[config.mk]
export PLATFORM = asap7
export DESIGN_NAME = m_vram_writer
export DESIGN_NICKNAME = d
export VERILOG_FILES = /design/src/rtl/m_vram_writer.sv
export SDC_FILE = /design/constraint.sdc
export NUM_CORES = 1
export LEC_CHECK = 0
export BUFFER_PORTS_ARGS = -buffer_cell BUFx2_ASAP7_75t_R
export CORE_MARGIN = 1
export CORE_UTILIZATION = 57
export CORNER = BC
export CTS_BUF_LIST = BUFx16f_ASAP7_75t_R
export CTS_CLUSTER_DIAMETER = 10
export DETAILED_ROUTE_END_ITERATION = 8
export HOLD_SLACK_MARGIN = 15.0
export PLACE_DENSITY = 0.92
export SLEW_MARGIN = 20
export SYNTH_ARGS = -nofsm -noshare
export SYNTH_HDL_FRONTEND = slang
export SYNTH_SLANG_ARGS = --single-unit
[constraint.sdc]
# times in ps, capacitances in fF
create_clock -name clk -period 335 [get_ports clk]
set_input_delay 67 -clock clk [delete_from_list [all_inputs] [get_ports clk]]
set_output_delay 67 -clock clk [all_outputs]
set_load 1 [all_outputs]
[src/rtl/m_vram_writer.sv]
// m_vram_writer: takes a raster-ordered pixel stream and writes it into the
// canvas SRAM as a SHAPE_WIDTH x SHAPE_HEIGHT rectangle at (base_x, base_y).
// Pixels that fall off the canvas, or that match the colour key when keying
// is enabled, still use up a beat but produce no write strobe.
module m_vram_writer #(
  parameter int ADDR_WIDTH    = 12,
  parameter int DATA_WIDTH    = 8,
  parameter int CANVAS_WIDTH  = 64,
  parameter int CANVAS_HEIGHT = 64,
  parameter int SHAPE_WIDTH   = 32,
  parameter int SHAPE_HEIGHT  = 32,
  parameter int USE_KEY       = 0,
  parameter int KEY           = 0
) (
  input  logic                  clk,
  input  logic                  rst,
  input  logic                  i_start,
  input  logic                  i_abort,
  input  logic [10:0]           i_base_x,
  input  logic [10:0]           i_base_y,
  input  logic                  i_valid,
  input  logic [DATA_WIDTH-1:0] i_data,
  output logic                  o_ready,
  output logic                  o_mem_write,
  output logic [ADDR_WIDTH-1:0] o_mem_addr,
  output logic [DATA_WIDTH-1:0] o_mem_data,
  output logic                  o_busy,
  output logic                  o_done
);

  // Canvas coordinates are formed one bit wider than the base so that
  // base + offset never wraps back onto the canvas.
  localparam int COORD_W = 12;
  localparam int LIN_W   = 2 * COORD_W;
  localparam int COL_W   = (SHAPE_WIDTH  > 1) ? $clog2(SHAPE_WIDTH)  : 1;
  localparam int ROW_W   = (SHAPE_HEIGHT > 1) ? $clog2(SHAPE_HEIGHT) : 1;
  localparam logic [COL_W-1:0] COL_LAST = COL_W'(SHAPE_WIDTH - 1);
  localparam logic [ROW_W-1:0] ROW_LAST = ROW_W'(SHAPE_HEIGHT - 1);

  typedef enum logic [1:0] {
    IDLE  = 2'd0,
    WRITE = 2'd1,
    DONE  = 2'd2
  } state_t;

  state_t                  state_reg;
  logic [10:0]             base_x_reg;
  logic [10:0]             base_y_reg;
  logic [COL_W-1:0]        col_reg;
  logic [ROW_W-1:0]        row_reg;
  logic                    ready_reg;
  logic                    busy_reg;
  logic                    done_reg;
  logic                    mem_write_reg;
  logic [ADDR_WIDTH-1:0]   mem_addr_reg;
  logic [DATA_WIDTH-1:0]   mem_data_reg;

  logic                    accept;
  logic                    last_pixel;
  logic                    clipped;
  logic                    keyed;
  logic                    write_ok;
  logic [COORD_W-1:0]      pix_x;
  logic [COORD_W-1:0]      pix_y;
  logic [LIN_W-1:0]        lin_addr;

  assign accept     = ready_reg & i_valid;
  assign last_pixel = (col_reg == COL_LAST) && (row_reg == ROW_LAST);

  assign pix_x    = COORD_W'(base_x_reg) + COORD_W'(col_reg);
  assign pix_y    = COORD_W'(base_y_reg) + COORD_W'(row_reg);
  assign clipped  = (pix_x >= COORD_W'(CANVAS_WIDTH)) || (pix_y >= COORD_W'(CANVAS_HEIGHT));
  assign keyed    = (USE_KEY != 0) && (i_data == DATA_WIDTH'(KEY));
  assign write_ok = accept & ~clipped & ~keyed;
  assign lin_addr = LIN_W'(pix_y) * LIN_W'(CANVAS_WIDTH) + LIN_W'(pix_x);

  // Blit sequencer: IDLE -> WRITE -> DONE -> IDLE, with status flags
  // registered alongside the state so they change on the same edge.
  always_ff @(posedge clk or posedge rst) begin
    if (rst) begin
      state_reg  <= IDLE;
      base_x_reg <= '0;
      base_y_reg <= '0;
      col_reg    <= '0;
      row_reg    <= '0;
      ready_reg  <= 1'b0;
      busy_reg   <= 1'b0;
      done_reg   <= 1'b0;
    end else begin
      case (state_reg)
        IDLE: begin
          done_reg <= 1'b0;
          if (i_start) begin
            base_x_reg <= i_base_x;
            base_y_reg <= i_base_y;
            col_reg    <= '0;
            row_reg    <= '0;
            ready_reg  <= 1'b1;
            busy_reg   <= 1'b1;
            state_reg  <= WRITE;
          end
        end
        WRITE: begin
          if (i_abort) begin
            // Abort wins over completion; any pixel accepted this cycle is
            // still written by the write-port block.
            ready_reg <= 1'b0;
            busy_reg  <= 1'b0;
            state_reg <= IDLE;
          end else if (accept) begin
            if (last_pixel) begin
              ready_reg <= 1'b0;
              done_reg  <= 1'b1;
              state_reg <= DONE;
            end else if (col_reg == COL_LAST) begin
              col_reg <= '0;
              row_reg <= row_reg + ROW_W'(1);
            end else begin
              col_reg <= col_reg + COL_W'(1);
            end
          end
        end
        DONE: begin
          done_reg  <= 1'b0;
          busy_reg  <= 1'b0;
          state_reg <= IDLE;
        end
        default: begin
          ready_reg <= 1'b0;
          busy_reg  <= 1'b0;
          done_reg  <= 1'b0;
          state_reg <= IDLE;
        end
      endcase
    end
  end

  // SRAM write port: one cycle behind acceptance; address and data only
  // move when a real write is issued.
  always_ff @(posedge clk or posedge rst) begin
    if (rst) begin
      mem_write_reg <= 1'b0;
      mem_addr_reg  <= '0;
      mem_data_reg  <= '0;
    end else begin
      mem_write_reg <= write_ok;
      if (write_ok) begin
        mem_addr_reg <= ADDR_WIDTH'(lin_addr);
        mem_data_reg <= i_data;
      end
    end
  end

  assign o_ready     = ready_reg;
  assign o_busy      = busy_reg;
  assign o_done      = done_reg;
  assign o_mem_write = mem_write_reg;
  assign o_mem_addr  = mem_addr_reg;
  assign o_mem_data  = mem_data_reg;

endmodule

==> Flow_metrics.wiki, run 1 <==
{| class="wikitable"
! Metric !! Value
|-
| Violation count after the first detailed-routing iteration || 92
|-
| DRT Wirelength || 840 microns
|-
| Drc violations || 0
|-
| Number of buffers between clock root and the deepest sink || 2
|-
| Layout-stage area growth over the synthesis result || 25.4%
|-
| First-pass iteration count of the detailed router || 4
|-
| Count of cells along the worst register-to-register path || 13
|-
| Count of antenna-violating nets left after detailed routing || 0
|-
| Post-Synthesis Cells || 326
|-
| Prevailing post-synth register cell || DFFASRHQNx1_ASAP7_75t_R
|-
| Worst setup EP type || register
|-
| Placed Cells || 505
|-
| DR vias/cell || 6.27
|-
| Critical Path Start Type || register
|-
| Max_cap viols || 0
|-
| Number of storage elements in the synthesis netlist || 58
|-
| # H-tree levels || 3
|-
| Die Ht || 11.1 microns
|-
| IO Pins || 59
|-
| Routability-driven placement congestion ratio || 0.544
|-
| Crit-path max FO || 5
|-
| Clock transition at the registers of the reported paths || 8 ps
|-
| Final net count || 494
|-
| Maximum achievable frequency || 3050 MHz
|-
| Max-slew headroom at the worst pin || 55.2%
|-
| Total of buffers placed on input and output ports || 58
|-
| Global Route M2 Usage || 18.2%
|-
| Cell chosen for the clock root || BUFx16f_ASAP7_75t_R
|-
| Combinational family with the most area after synthesis || simple AND/OR/NAND/NOR gates
|-
| Setup Crit Path Kind || register to register
|-
| Std-Cell Core Area || 80.8 sq um
|-
| M4 track utilization from global routing || 3.30%
|-
| Distinct cell type count after synthesis || 34
|-
| Summed negative setup slack over all endpoints || 0 ps
|-
| Number of cells traversed by the worst hold path || 1
|-
| Synthesized cell area || 47.6 sq um
|-
| Power density over cell area || 16600 mW/mm^2
|-
| Final hold viol count || 0
|-
| Post-route minimum period || 328 ps
|-
| Share of synthesized area occupied by flip-flops and latches || 46.1%
|-
| Flop2flop setup slack || 7 ps
|-
| Cell Count, Final, Fillers Out || 524
|-
| Area share of fa/ha/maj cells after synthesis || 3.40%
|-
| Worst supply voltage drop on vdd || 6.11 mV
|-
| Pin count of the biggest net entering global routing || 59
|-
| Wire length of the first global-routing pass || 1370 microns
|-
| Proportion of layout cells with a drive suffix above 1 || 41.7%
|-
| Total global routing track utilization || 8.55%
|-
| Post-DR wirelength/cell || 1.60 microns
|-
| Simple-gate share of the synthesized area || 19.3%
|-
| Portion of the clock cycle consumed by the worst path in the final layout || 97.8%
|-
| TritonCTS Buffers || 9
|-
| Flip-flop and latch area || 22.0 sq um
|-
| Worst clock skew || 3.15 ps
|-
| Final setup violation count || 0
|-
| M3 usage || 17.3%
|-
| Transition at the pin with the smallest max-transition slack || 143 ps
|-
| Antenna cells || 0
|-
| Share of async-settable or async-resettable flops after synthesis || 100%
|-
| Routed via count || 3283
|-
| DP HPWL || 626 microns
|-
| RSZ-0062 raised after global routing || no
|-
| Total clock sinks || 58
|-
| Least setup slack across all paths after layout || 7.26 ps
|-
| Static leakage || 34.7 nW
|-
| Yosys synthesis warning count || 1
|-
| Synthesized area divided by synthesized cell count || 0.146 sq um
|-
| Type of the worst min-delay path || register to register
|-
| Final core utilization || 73.9%
|-
| Xor and xnor fraction of the mapped netlist area || 6.73%
|-
| Vias in the first global route || 3085
|-
| Effective utilization at floorplan || 58.9%
|-
| Worst setup timing slack at the placement stage || 5.54 ps
|-
| Compound-gate portion of the synthesized area || 17.3%
|-
| Post-cts hold buffer count || 0
|-
| Total congestion overflow after global routing || 0
|-
| Floorplan die width || 11.1 microns
|-
| Fin. max-slew vios || 0
|-
| CP required || 355 ps
|-
| Multi-input gate area || 22.3 sq um
|-
| Flip-flop count of the largest register, all copies and words added || 12
|-
| Highest-utilization routing layer at the global route stage || M2
|-
| Clock insertion delay at the later pin of the skew report || 37 ps
|-
| Total die area || 124 sq um
|-
| Clock tree from TritonCTS || done
|-
| Row Count || 33
|-
| Endpoint arrival time on the critical path || 348 ps
|-
| Outcome || finished clean
|-
| Number of filler instances in the final layout || 377
|}
[synthesized netlist by cell type, types with 2 or more instances]
library cell | number | area (sq um)
AO32x1_ASAP7_75t_R | 2 | 0.233
OA211x2_ASAP7_75t_R | 3 | 0.350
AND2x2_ASAP7_75t_R | 13 | 1.14
XNOR2x2_ASAP7_75t_R | 10 | 1.60
OR2x2_ASAP7_75t_R | 4 | 0.350
FAx1_ASAP7_75t_R | 6 | 1.22
NAND2x1_ASAP7_75t_R | 43 | 3.76
OR4x1_ASAP7_75t_R | 4 | 0.408
BUFx3_ASAP7_75t_R | 4 | 0.350
AO21x1_ASAP7_75t_R | 10 | 0.875
OR3x1_ASAP7_75t_R | 7 | 0.612
OAI21x1_ASAP7_75t_R | 4 | 0.467
BUFx2_ASAP7_75t_R | 9 | 0.656
INVx1_ASAP7_75t_R | 45 | 1.97
NOR3x1_ASAP7_75t_R | 2 | 0.321
BUFx6f_ASAP7_75t_R | 2 | 0.292
OA22x2_ASAP7_75t_R | 2 | 0.292
AND3x1_ASAP7_75t_R | 4 | 0.350
XOR2x2_ASAP7_75t_R | 10 | 1.60
MAJx2_ASAP7_75t_R | 3 | 0.394
OR5x1_ASAP7_75t_R | 2 | 0.233
AND4x1_ASAP7_75t_R | 10 | 1.02
OA21x2_ASAP7_75t_R | 53 | 5.41
NOR2x1_ASAP7_75t_R | 7 | 0.612
DFFASRHQNx1_ASAP7_75t_R | 58 | 22.0
[critical path: stages, from the launching register on]
cell and delay [ps]:
DFFASRHQNx1_ASAP7_75t_R 48, OA211x2_ASAP7_75t_R 32, OR3x1_ASAP7_75t_R 26, OA21x2_ASAP7_75t_R 24, NOR2x2_ASAP7_75t_R 11, XNOR2x2_ASAP7_75t_R 23, AND2x2_ASAP7_75t_R 15, FAx1_ASAP7_75t_R 25
BUFx3_ASAP7_75t_R 25, OA21x2_ASAP7_75t_R 17, AO21x1_ASAP7_75t_R 16, OA21x2_ASAP7_75t_R 19, OA21x2_ASAP7_75t_R 18, AOI211x1_ASAP7_75t_R 10
[logic make-up after synthesis]
kind of cell | Yosys count
and+or+nand+nor | 99
AOI/OAI and AO/OA | 78
buffers and inverters | 61
DFF | 58
xor gates and xnor gates | 20
adders and majority gates | 9
other | 1
[worst paths after layout]
path | endpoint | start
max in group asynchronous | base_x_reg[0]$_DFFE_PP0P_ | rst
min in group asynchronous | o_mem_addr[6]$_DFFE_PP0P_ | rst
min | o_mem_addr[5]$_DFFE_PP0P_ | o_mem_addr[5]$_DFFE_PP0P_
max reg2reg | o_mem_addr[10]$_DFFE_PP0P_ | base_x_reg[1]$_DFFE_PP0P_
min reg2reg | o_mem_addr[5]$_DFFE_PP0P_ | o_mem_addr[5]$_DFFE_PP0P_
max | o_mem_addr[10]$_DFFE_PP0P_ | base_x_reg[1]$_DFFE_PP0P_
[cell type report]
type,instances,area share [%]
multi-input cells,206,37.3
flip-flops and latches,58,36.8
repair buffers,75,9.56
clock buffers,9,4.83
tie cells,58,4.24
inverters,45,3.29
well taps,66,3.22
clock inverters,7,0.756
[power breakdown]
group	internal (mW)	switching, mW
clock network	0.251	0.128
logic	0.183	0.135
registers	0.254	0.0404
total	0.688	0.303
[layout by cell type (no fill, tap or decap), types with 2 or more instances in the layout]
cell,instances
AND2x2_ASAP7_75t_R,13
AND3x1_ASAP7_75t_R,4
AND4x1_ASAP7_75t_R,10
AO21x1_ASAP7_75t_R,10
AO32x1_ASAP7_75t_R,2
BUFx16f_ASAP7_75t_R,9
BUFx2_ASAP7_75t_R,58
BUFx3_ASAP7_75t_R,17
DFFASRHQNx1_ASAP7_75t_R,58
FAx1_ASAP7_75t_R,6
INVx1_ASAP7_75t_R,46
INVx2_ASAP7_75t_R,3
INVx3_ASAP7_75t_R,2
MAJx2_ASAP7_75t_R,3
NAND2x1_ASAP7_75t_R,43
NOR2x1_ASAP7_75t_R,6
NOR3x1_ASAP7_75t_R,2
OA211x2_ASAP7_75t_R,3
OA21x2_ASAP7_75t_R,53
OA22x2_ASAP7_75t_R,2
OAI21x1_ASAP7_75t_R,4
OR2x2_ASAP7_75t_R,4
OR3x1_ASAP7_75t_R,7
OR4x1_ASAP7_75t_R,4
OR5x1_ASAP7_75t_R,2
TIEHIx1_ASAP7_75t_R,58
XNOR2x2_ASAP7_75t_R,10
XOR2x2_ASAP7_75t_R,10
[per-layer routing]
metal	wire length, microns	vias to the layer above
M1	-	1251
M3	420	226
M2	283	1770
M7	0	-
M5	29	0
M4	106	36
M6	0	0
[stage by stage]
| stage | total power [mW] | area [sq um] | hold slack (ps) |
|---|---|---|---|
| after detailed placement | 0.602 | 56.1 | 39.6 |
| after global routing | 1.02 | 59.8 | 40.4 |
| after floorplan | 0.563 | 50.1 | 38.1 |
| after CTS | 0.981 | 59.4 | 39.8 |
| final | 0.991 | 59.8 | 39.9 |
| after global placement | 0.597 | 56.1 | 39.3 |
[repair_timing]
item,CTS,global route
endpoints found under the setup margin,0,1
setup buffers,0,3
resized for setup,0,1
(Power assumes the default switching activity.)
==> inputs of run 2 (changes only) <==
Settings changed: ABC_AREA set to 1, CORE_UTILIZATION 57 to 58, PLACE_DENSITY 0.92 to 0.93, SKIP_CTS_REPAIR_TIMING set to 1.
==> run 2 against run 1 <==
Maximum frequency up 5.7%. Core utilization down 1.5 points. Non-clock buffer count down 13. Clock-buffer cell count unchanged. Worst hold slack better by 2.4 ps. Flip-flop and latch count unchanged. Power up 61%. Via count up 3.7%. Final cell count up 6.3%. Largest power group is now combinational cells.
==> Flow_metrics.wiki, run 2 <==
{| class="wikitable"
! Metric !! Value
|-
| Outcome || finished clean
|-
| Area share of fa/ha/maj cells after synthesis || 2.36% (-1.0 points)
|-
| DR vias/cell || 6.11 (-2.4%)
|-
| Most common library cell in the layout ignoring fill and taps || INVx1_ASAP7_75t_R
|-
| Critical Path Start Type || register
|-
| Share of synthesized area occupied by flip-flops and latches || 42.4% (-3.8 points)
|-
| Routed via count || 3406 (+3.7%)
|-
| Endpoint arrival time on the critical path || 331 ps (-17 ps)
|-
| Vias in the first global route || 3369 (+9.2%)
|-
| TritonCTS Buffers || 9 (unchanged)
|-
| Max_cap viols || 0 (unchanged)
|-
| Most repeated cell in the gate-level netlist after synthesis || INVx1_ASAP7_75t_R
|-
| Placed Cells || 541 (+7.1%)
|-
| Wire length of the first global-routing pass || 1550 microns (+13%)
|-
| Total global routing track utilization || 8.95% (+0.40 points)
|-
| Instance area at placement || 59.0 sq um (+5.2%)
|-
| Flip-flop count of the largest register, all copies and words added || 12 (unchanged)
|-
| Worst supply voltage drop on vdd || 6.78 mV (+11%)
|-
| Violation count after the first detailed-routing iteration || 98 (+6.5%)
|-
| Most used standard cells in the synthesized netlist || INVx1_ASAP7_75t_R (59), DFFASRHQNx1_ASAP7_75t_R (58), NOR2x1_ASAP7_75t_R (52)
|-
| Top cells by area in the synthesized netlist || DFFASRHQNx1_ASAP7_75t_R (42%), NOR2x1_ASAP7_75t_R (8.8%), AO21x1_ASAP7_75t_R (7.8%)
|-
| Final hold viol count || 0 (unchanged)
|-
| Total die area || 131 sq um (+5.8%)
|-
| Simple-gate share of the synthesized area || 23.7% (+4.5 points)
|-
| Total design power || 1.60 mW (+61%)
|-
| Final core utilization || 72.4% (-1.5 points)
|-
| Row Count || 34 (+3.0%)
|-
| Capturing point of the worst reg2reg path || o_mem_addr[10]$_DFFE_PP0P_
|-
| Floorplan die width || 11.5 microns (+2.8%)
|-
| Flip-flop and latch area || 22.0 sq um (unchanged)
|-
| Routability-driven placement congestion ratio || 0.536 (-1.5%)
|-
| Post-route minimum period || 310 ps (-17.5 ps)
|-
| IO Pins || 59 (unchanged)
|-
| Crit-path max FO || 18 (+13)
|-
| Combinational family with the most area after synthesis || simple AND/OR/NAND/NOR gates
|-
| # H-tree levels || 3 (unchanged)
|-
| Clock tree from TritonCTS || done
|-
| Fin. max-slew vios || 0 (unchanged)
|-
| Static leakage || 33.0 nW (-4.8%)
|-
| Worst Hold Margin || 42.3 ps (+2.41 ps)
|-
| Fin area || 62.4 sq um (+4.5%)
|-
| Number of buffers between clock root and the deepest sink || 2 (unchanged)
|-
| Number of buffers and inverters on the critical path || 2 (+1)
|-
| Least setup slack across all paths after layout || 24.8 ps (+17.5 ps)
|-
| Summed negative setup slack over all endpoints || 0 ps (unchanged)
|-
| Power density over cell area || 25600 mW/mm^2 (+54%)
|-
| Hold path endpoint || base_y_reg[7]$_DFFE_PP0P_
|-
| Worst path most repeated cell || FAx1_ASAP7_75t_R
|-
| Post-DR wirelength/cell || 1.63 microns (+1.6%)
|-
| Pin count of the biggest net entering global routing || 59 (unchanged)
|-
| Source of the worst hold timing path || i_base_y[7]
|-
| Transition at the pin with the smallest max-transition slack || 141 ps (-2.72 ps)
|-
| Commonest cells after routing, fill and taps aside || INVx1_ASAP7_75t_R (59), DFFASRHQNx1_ASAP7_75t_R (58), TIEHIx1_ASAP7_75t_R (58), BUFx2_ASAP7_75t_R (58), NOR2x1_ASAP7_75t_R (52)
|-
| Proportion of netlist area held by the largest area contributor || 42.4% (-3.8 points)
|-
| Share of async-settable or async-resettable flops after synthesis || 100% (unchanged)
|-
| Count of cells along the worst register-to-register path || 11 (-2)
|-
| DP HPWL || 688 microns (+9.8%)
|-
| Cell accounting for the most synthesized area || DFFASRHQNx1_ASAP7_75t_R
|-
| RSZ-0062 raised after global routing || no
|-
| Antenna cells || 0 (unchanged)
|-
| Largest stage delay, worst path || 46 ps (-2 ps)
|-
| Maximum achievable frequency || 3220 MHz (+5.7%)
|-
| First-pass iteration count of the detailed router || 4 (unchanged)
|-
| Type of the worst min-delay path || input port to register
|-
| Number of filler instances in the final layout || 420 (+11%)
|-
| Proportion of layout cells with a drive suffix above 1 || 26.8% (-15 points)
|-
| Worst setup timing slack at the placement stage || 29.2 ps (+23.7 ps)
|-
| DRT Wirelength || 907 microns (+8.0%)
|-
| Final setup violation count || 0 (unchanged)
|-
| Std-Cell Core Area || 86.3 sq um (+6.7%)
|-
| Kind of cell with the highest combined delay on the critical path || simple AND/OR/NAND/NOR gates
|-
| Setup Crit Path Kind || register to register
|-
| Yosys synthesis warning count || 1 (unchanged)
|-
| Total congestion overflow after global routing || 0 (unchanged)
|-
| Compound-gate portion of the synthesized area || 17.4% (+0.11 points)
|-
| Drc violations || 0 (unchanged)
|-
| CP required || 356 ps (about the same)
|-
| Layout-stage area growth over the synthesis result || 20.3%
|-
| Prevailing post-synth register cell || DFFASRHQNx1_ASAP7_75t_R
|-
| Post-Synthesis Cells || 370 (+13%)
|-
| Die Ht || 11.5 microns (+2.8%)
|-
| Synthesized cell area || 51.9 sq um (+8.9%)
|-
| Number of cells traversed by the worst hold path || 2 (+1)
|-
| Xor and xnor fraction of the mapped netlist area || 4.66% (-2.1 points)
|-
| Clock insertion delay at the later pin of the skew report || 37 ps (about the same)
|-
| Final net count || 525 (+6.3%)
|-
| Clock transition at the registers of the reported paths || 8 ps (about the same)
|-
| Max-slew headroom at the worst pin || 56.0% (+0.85 points)
|-
| Cell Count, Final, Fillers Out || 557 (+6.3%)
|-
| Effective utilization at floorplan || 60.2% (+1.2 points)
|-
| Portion of the clock cycle consumed by the worst path in the final layout || 92.6% (-5.2 points)
|-
| Multi-input gate area || 25.0 sq um (+12%)
|-
| Total clock sinks || 58 (unchanged)
|-
| Worst clock skew || 3.57 ps (+0.421 ps)
|-
| Distinct cell type count after synthesis || 36 (+5.9%)
|-
| Worst setup EP type || register
|-
| Total of buffers placed on input and output ports || 58 (unchanged)
|-
| Master of the slowest instance on the critical path || DFFASRHQNx1_ASAP7_75t_R
|-
| Cell-by-cell listing of the critical path || OR2x2 > FAx1 > FAx1 > FAx1 > INVx1 > FAx1 > NAND2x1 > AND4x1 > AND3x4 > BUFx3 > AO21x2
|-
| Flop2flop setup slack || 25 ps (+18 ps)
|-
| Number of storage elements in the synthesis netlist || 58 (unchanged)
|-
| Synthesized area divided by synthesized cell count || 0.140 sq um (-4.0%)
|-
| Count of antenna-violating nets left after detailed routing || 0 (unchanged)
|-
| Startpoint of the worst-slack reg-to-reg timing path || base_y_reg[0]$_DFFE_PP0P_
|-
| Cell chosen for the clock root || BUFx16f_ASAP7_75t_R
|}
run 2: cell families (layout without fill, tap and decap cells):
family,after synthesis,in the layout
other,1,58
XOR/XNOR,15,15
adder cells (fa/ha/maj),6,6
buffers and inverters,81,143
flip-flops,58,58
AND/OR/NAND/NOR,119,119
AO/OA/AOI/OAI,90,90
run 2: metal layers:
metal / part of all wire, % / GRT usage (%) / wire length, microns
M7: 0 / 0 / 0
M6: 0 / 0 / 0
M5: 4.1 / 3.51 / 37
M4: 9.5 / 2.71 / 86
M3: 52 / 18.2 / 470
M2: 34 / 19.6 / 312
run 2: worst max-delay path by stage:
stage                                   start                    endpoint  slack (ps)  depth (start not counted)
CTS                 base_y_reg[0]$_DFFE_PP0P_  o_mem_addr[11]$_DFFE_PP0P_          26                         12
global route           row_reg[1]$_DFFE_PP0P_   o_mem_data[5]$_DFFE_PP0P_          14                         11
detailed placement  base_y_reg[0]$_DFFE_PP0P_  o_mem_addr[11]$_DFFE_PP0P_          29                         12
floorplan              row_reg[0]$_DFFE_PP0P_  o_mem_addr[11]$_DFFE_PP0P_          35                         12
finish              base_y_reg[0]$_DFFE_PP0P_  o_mem_addr[10]$_DFFE_PP0P_          25                         11
global placement    base_y_reg[0]$_DFFE_PP0P_  o_mem_addr[11]$_DFFE_PP0P_          35                         12
run 2: power breakdown:
| part | total, mW | switching (mW) | internal, mW | leakage (nW) |
|---|---|---|---|---|
| sequential | 0.514 | 0.131 | 0.383 | 6.63 |
| combinational | 0.695 | 0.358 | 0.337 | 23.1 |
| clock | 0.390 | 0.136 | 0.254 | 3.31 |
| total | 1.60 | 0.625 | 0.974 | 33.0 |
run 2: final cells by class:
type	instances	area share [%]
well taps	68	3.18
clock inverters	7	0.864
clock buffers	9	4.62
repair buffers	62	7.33
tie cells	58	4.06
flip-flops and latches	58	35.2
inverters	65	4.74
multi-input cells	230	40.0
==> inputs of run 3 (changes only) <==
Clock period 335 ps to 330 ps, I/O delays scaled along.
==> run 3 against run 2 <==
Register-to-register slack got worse by 5 ps. Core utilization unchanged. Worst setup slack got worse by 5.3 ps. Sequential power up 1%. Global-route usage is 0.33 points lower. Power rose by 1.3%. Clock power is 1% higher. Clock-buffer cell count is the same. First-iteration DRC count up 1.0%. Critical path depth grew 1.
==> Flow_metrics.wiki, run 3 (same netlist as run 2, synthesis figures left out) <==
{| class="wikitable"
! Metric !! Value
|-
| Placed Cells || 541 (unchanged)
|-
| Crit-path max FO || 3 (-15)
|-
| Cell Count, Final, Fillers Out || 557 (unchanged)
|-
| Power density over cell area || 25900 mW/mm^2 (+1.3%)
|-
| Transition at the pin with the smallest max-transition slack || 151 ps (+10.4 ps)
|-
| Routed M2 length || 319 microns (+2.2%)
|-
| Summed negative setup slack over all endpoints || 0 ps (unchanged)
|-
| Clock transition at the registers of the reported paths || 9 ps (about the same)
|-
| Proportion of layout cells with a drive suffix above 1 || 26.8% (unchanged)
|-
| Total clock sinks || 58 (unchanged)
|-
| Violation count after the first detailed-routing iteration || 99 (+1.0%)
|-
| Worst supply voltage drop on vdd || 7.23 mV (+6.8%)
|-
| Most common library cell in the layout ignoring fill and taps || INVx1_ASAP7_75t_R
|-
| Clock insertion delay at the later pin of the skew report || 37 ps (about the same)
|-
| Number of buffers and inverters on the critical path || 2 (unchanged)
|-
| M3 WL || 444 microns (-5.5%)
|-
| # H-tree levels || 3 (unchanged)
|-
| Number of buffers between clock root and the deepest sink || 2 (unchanged)
|-
| DRT Wirelength || 878 microns (-3.2%)
|-
| RSZ-0062 raised after global routing || no
|-
| Total congestion overflow after global routing || 0 (unchanged)
|-
| Cell chosen for the clock root || BUFx16f_ASAP7_75t_R
|-
| Final hold viol count || 0 (unchanged)
|-
| Worst clock skew || 3.43 ps (-0.149 ps)
|-
| Setup Crit Path Kind || register to register
|-
| Type of the worst min-delay path || input port to register
|-
| Number of filler instances in the final layout || 393 (-6.4%)
|-
| Routability-driven placement congestion ratio || 0.559 (+4.3%)
|-
| Std-Cell Core Area || 86.3 sq um (unchanged)
|-
| Worst setup timing slack at the placement stage || 21.3 ps (-7.86 ps)
|-
| TritonCTS Buffers || 9 (unchanged)
|-
| Commonest cells after routing, fill and taps aside || INVx1_ASAP7_75t_R (59), DFFASRHQNx1_ASAP7_75t_R (58), TIEHIx1_ASAP7_75t_R (58), BUFx2_ASAP7_75t_R (58), NOR2x1_ASAP7_75t_R (52)
|-
| Routed wl M4 || 85 microns (-1.2%)
|-
| Worst Hold Margin || 41.7 ps (-0.648 ps)
|-
| Static leakage || 33.0 nW (unchanged)
|-
| Kind of cell with the highest combined delay on the critical path || adder cells
|-
| Flip-flop count of the largest register, all copies and words added || 12 (unchanged)
|-
| Wire length of the first global-routing pass || 1500 microns (-3.1%)
|-
| IO Pins || 59 (unchanged)
|-
| Vias in the first global route || 3319 (-1.5%)
|-
| Total global routing track utilization || 8.62% (-0.33 points)
|-
| DP HPWL || 673 microns (-2.2%)
|-
| Antenna cells || 0 (unchanged)
|-
| Fin. max-slew vios || 0 (unchanged)
|-
| Final setup violation count || 0 (unchanged)
|-
| Final net count || 525 (unchanged)
|-
| Total die area || 131 sq um (unchanged)
|-
| Outcome || finished clean
|-
| First-pass iteration count of the detailed router || 3 (-1)
|-
| Count of antenna-violating nets left after detailed routing || 0 (unchanged)
|-
| Max_cap viols || 0 (unchanged)
|-
| Clock tree from TritonCTS || done
|-
| Post-DR wirelength/cell || 1.58 microns (-3.2%)
|-
| Effective utilization at floorplan || 60.2% (unchanged)
|-
| Master of the slowest instance on the critical path || FAx1_ASAP7_75t_R
|-
| Total of buffers placed on input and output ports || 58 (unchanged)
|-
| Die Ht || 11.5 microns (unchanged)
|-
| Drc violations || 0 (unchanged)
|-
| Portion of the clock cycle consumed by the worst path in the final layout || 94.1% (+1.5 points)
|-
| Routed via count || 3405 (-0.029%)
|-
| Max-slew headroom at the worst pin || 52.8% (-3.3 points)
|-
| Endpoint arrival time on the critical path || 331 ps (about the same)
|-
| CP required || 350 ps (-6 ps)
|-
| Worst path most repeated cell || FAx1_ASAP7_75t_R
|-
| Pin count of the biggest net entering global routing || 59 (unchanged)
|-
| Layout-stage area growth over the synthesis result || 20.3% (unchanged)
|-
| Maximum achievable frequency || 3220 MHz (-0.11%)
|-
| Critical Path Start Type || register
|-
| Largest stage delay, worst path || 49 ps (+2 ps)
|-
| Worst setup EP type || register
|-
| Cell-by-cell listing of the critical path || OR2x2 > FAx1 > FAx1 > FAx1 > INVx1 > FAx1 > INVx1 > OAI21x1 > NAND3x1 > OAI21x1 > XOR2x2 > OAI21x1
|-
| DR vias/cell || 6.11 (about the same)
|-
| Post-route minimum period || 311 ps (+0.341 ps)
|-
| Least setup slack across all paths after layout || 19.4 ps (-5.34 ps)
|-
| Floorplan die width || 11.5 microns (unchanged)
|-
| Row Count || 34 (unchanged)
|}
run 3: cell count changes in the layout (fill, tap and decap cells not counted):
cell | before | now
INVx2_ASAP7_75t_R | 6 | 7
INVx3_ASAP7_75t_R | 4 | 2
INVx4_ASAP7_75t_R | 2 | 3
run 3: per-layer routing:
layer	GRT usage [%]	vias to the layer above	part of all wire, %
M7	0	-	0
M6	0	0	0
M5	3.11	0	3.3
M4	2.61	34	9.7
M3	17.7	200	51
M2	18.8	1849	36
M1	-	1322	-
run 3: final cells by class:
type,instances,area (sq um),share of cell area [%]
timing repair buffer,62,4.58,7.33
tap,68,1.98,3.18
tie,58,2.54,4.06
clock inverter,7,0.539,0.864
inverter,65,2.96,4.74
sequential,58,22.0,35.2
multi-input combinational,230,25.0,40.0
clock buffer,9,2.89,4.62
run 3: final timing paths:
path	from	to	slack, ps	depth (start not counted)
max	base_y_reg[0]$_DFFE_PP0P_	o_mem_addr[11]$_DFFE_PP0P_	19	12
min	i_base_y[3]	base_y_reg[3]$_DFFE_PP0P_	42	2
max in group asynchronous	rst	base_x_reg[7]$_DFFE_PP0P_	225	3
min reg2reg	o_busy$_DFFE_PP0P_	o_busy$_DFFE_PP0P_	47	2
min in group asynchronous	rst	o_mem_data[7]$_DFFE_PP0P_	61	3
max reg2reg	base_y_reg[0]$_DFFE_PP0P_	o_mem_addr[11]$_DFFE_PP0P_	19	12
run 3: through the flow:
| stage | util (%) | total power, mW | instance area (sq um) |
|---|---|---|---|
| floorplan | - | 1.14 | 54.4 |
| global placement | 68.4 | 1.21 | 59.0 |
| detailed placement | 68.4 | 1.23 | 59.0 |
| CTS | 72.4 | 1.62 | 62.4 |
| global route | 72.4 | 1.67 | 62.4 |
| finish | 72.4 | 1.62 | 62.4 |
run 3: power by group:
group	internal (mW)	leakage [nW]	switching (mW)
logic	0.342	23.1	0.363
registers	0.389	6.63	0.132
clock network	0.257	3.31	0.137
total	0.989	33.0	0.631
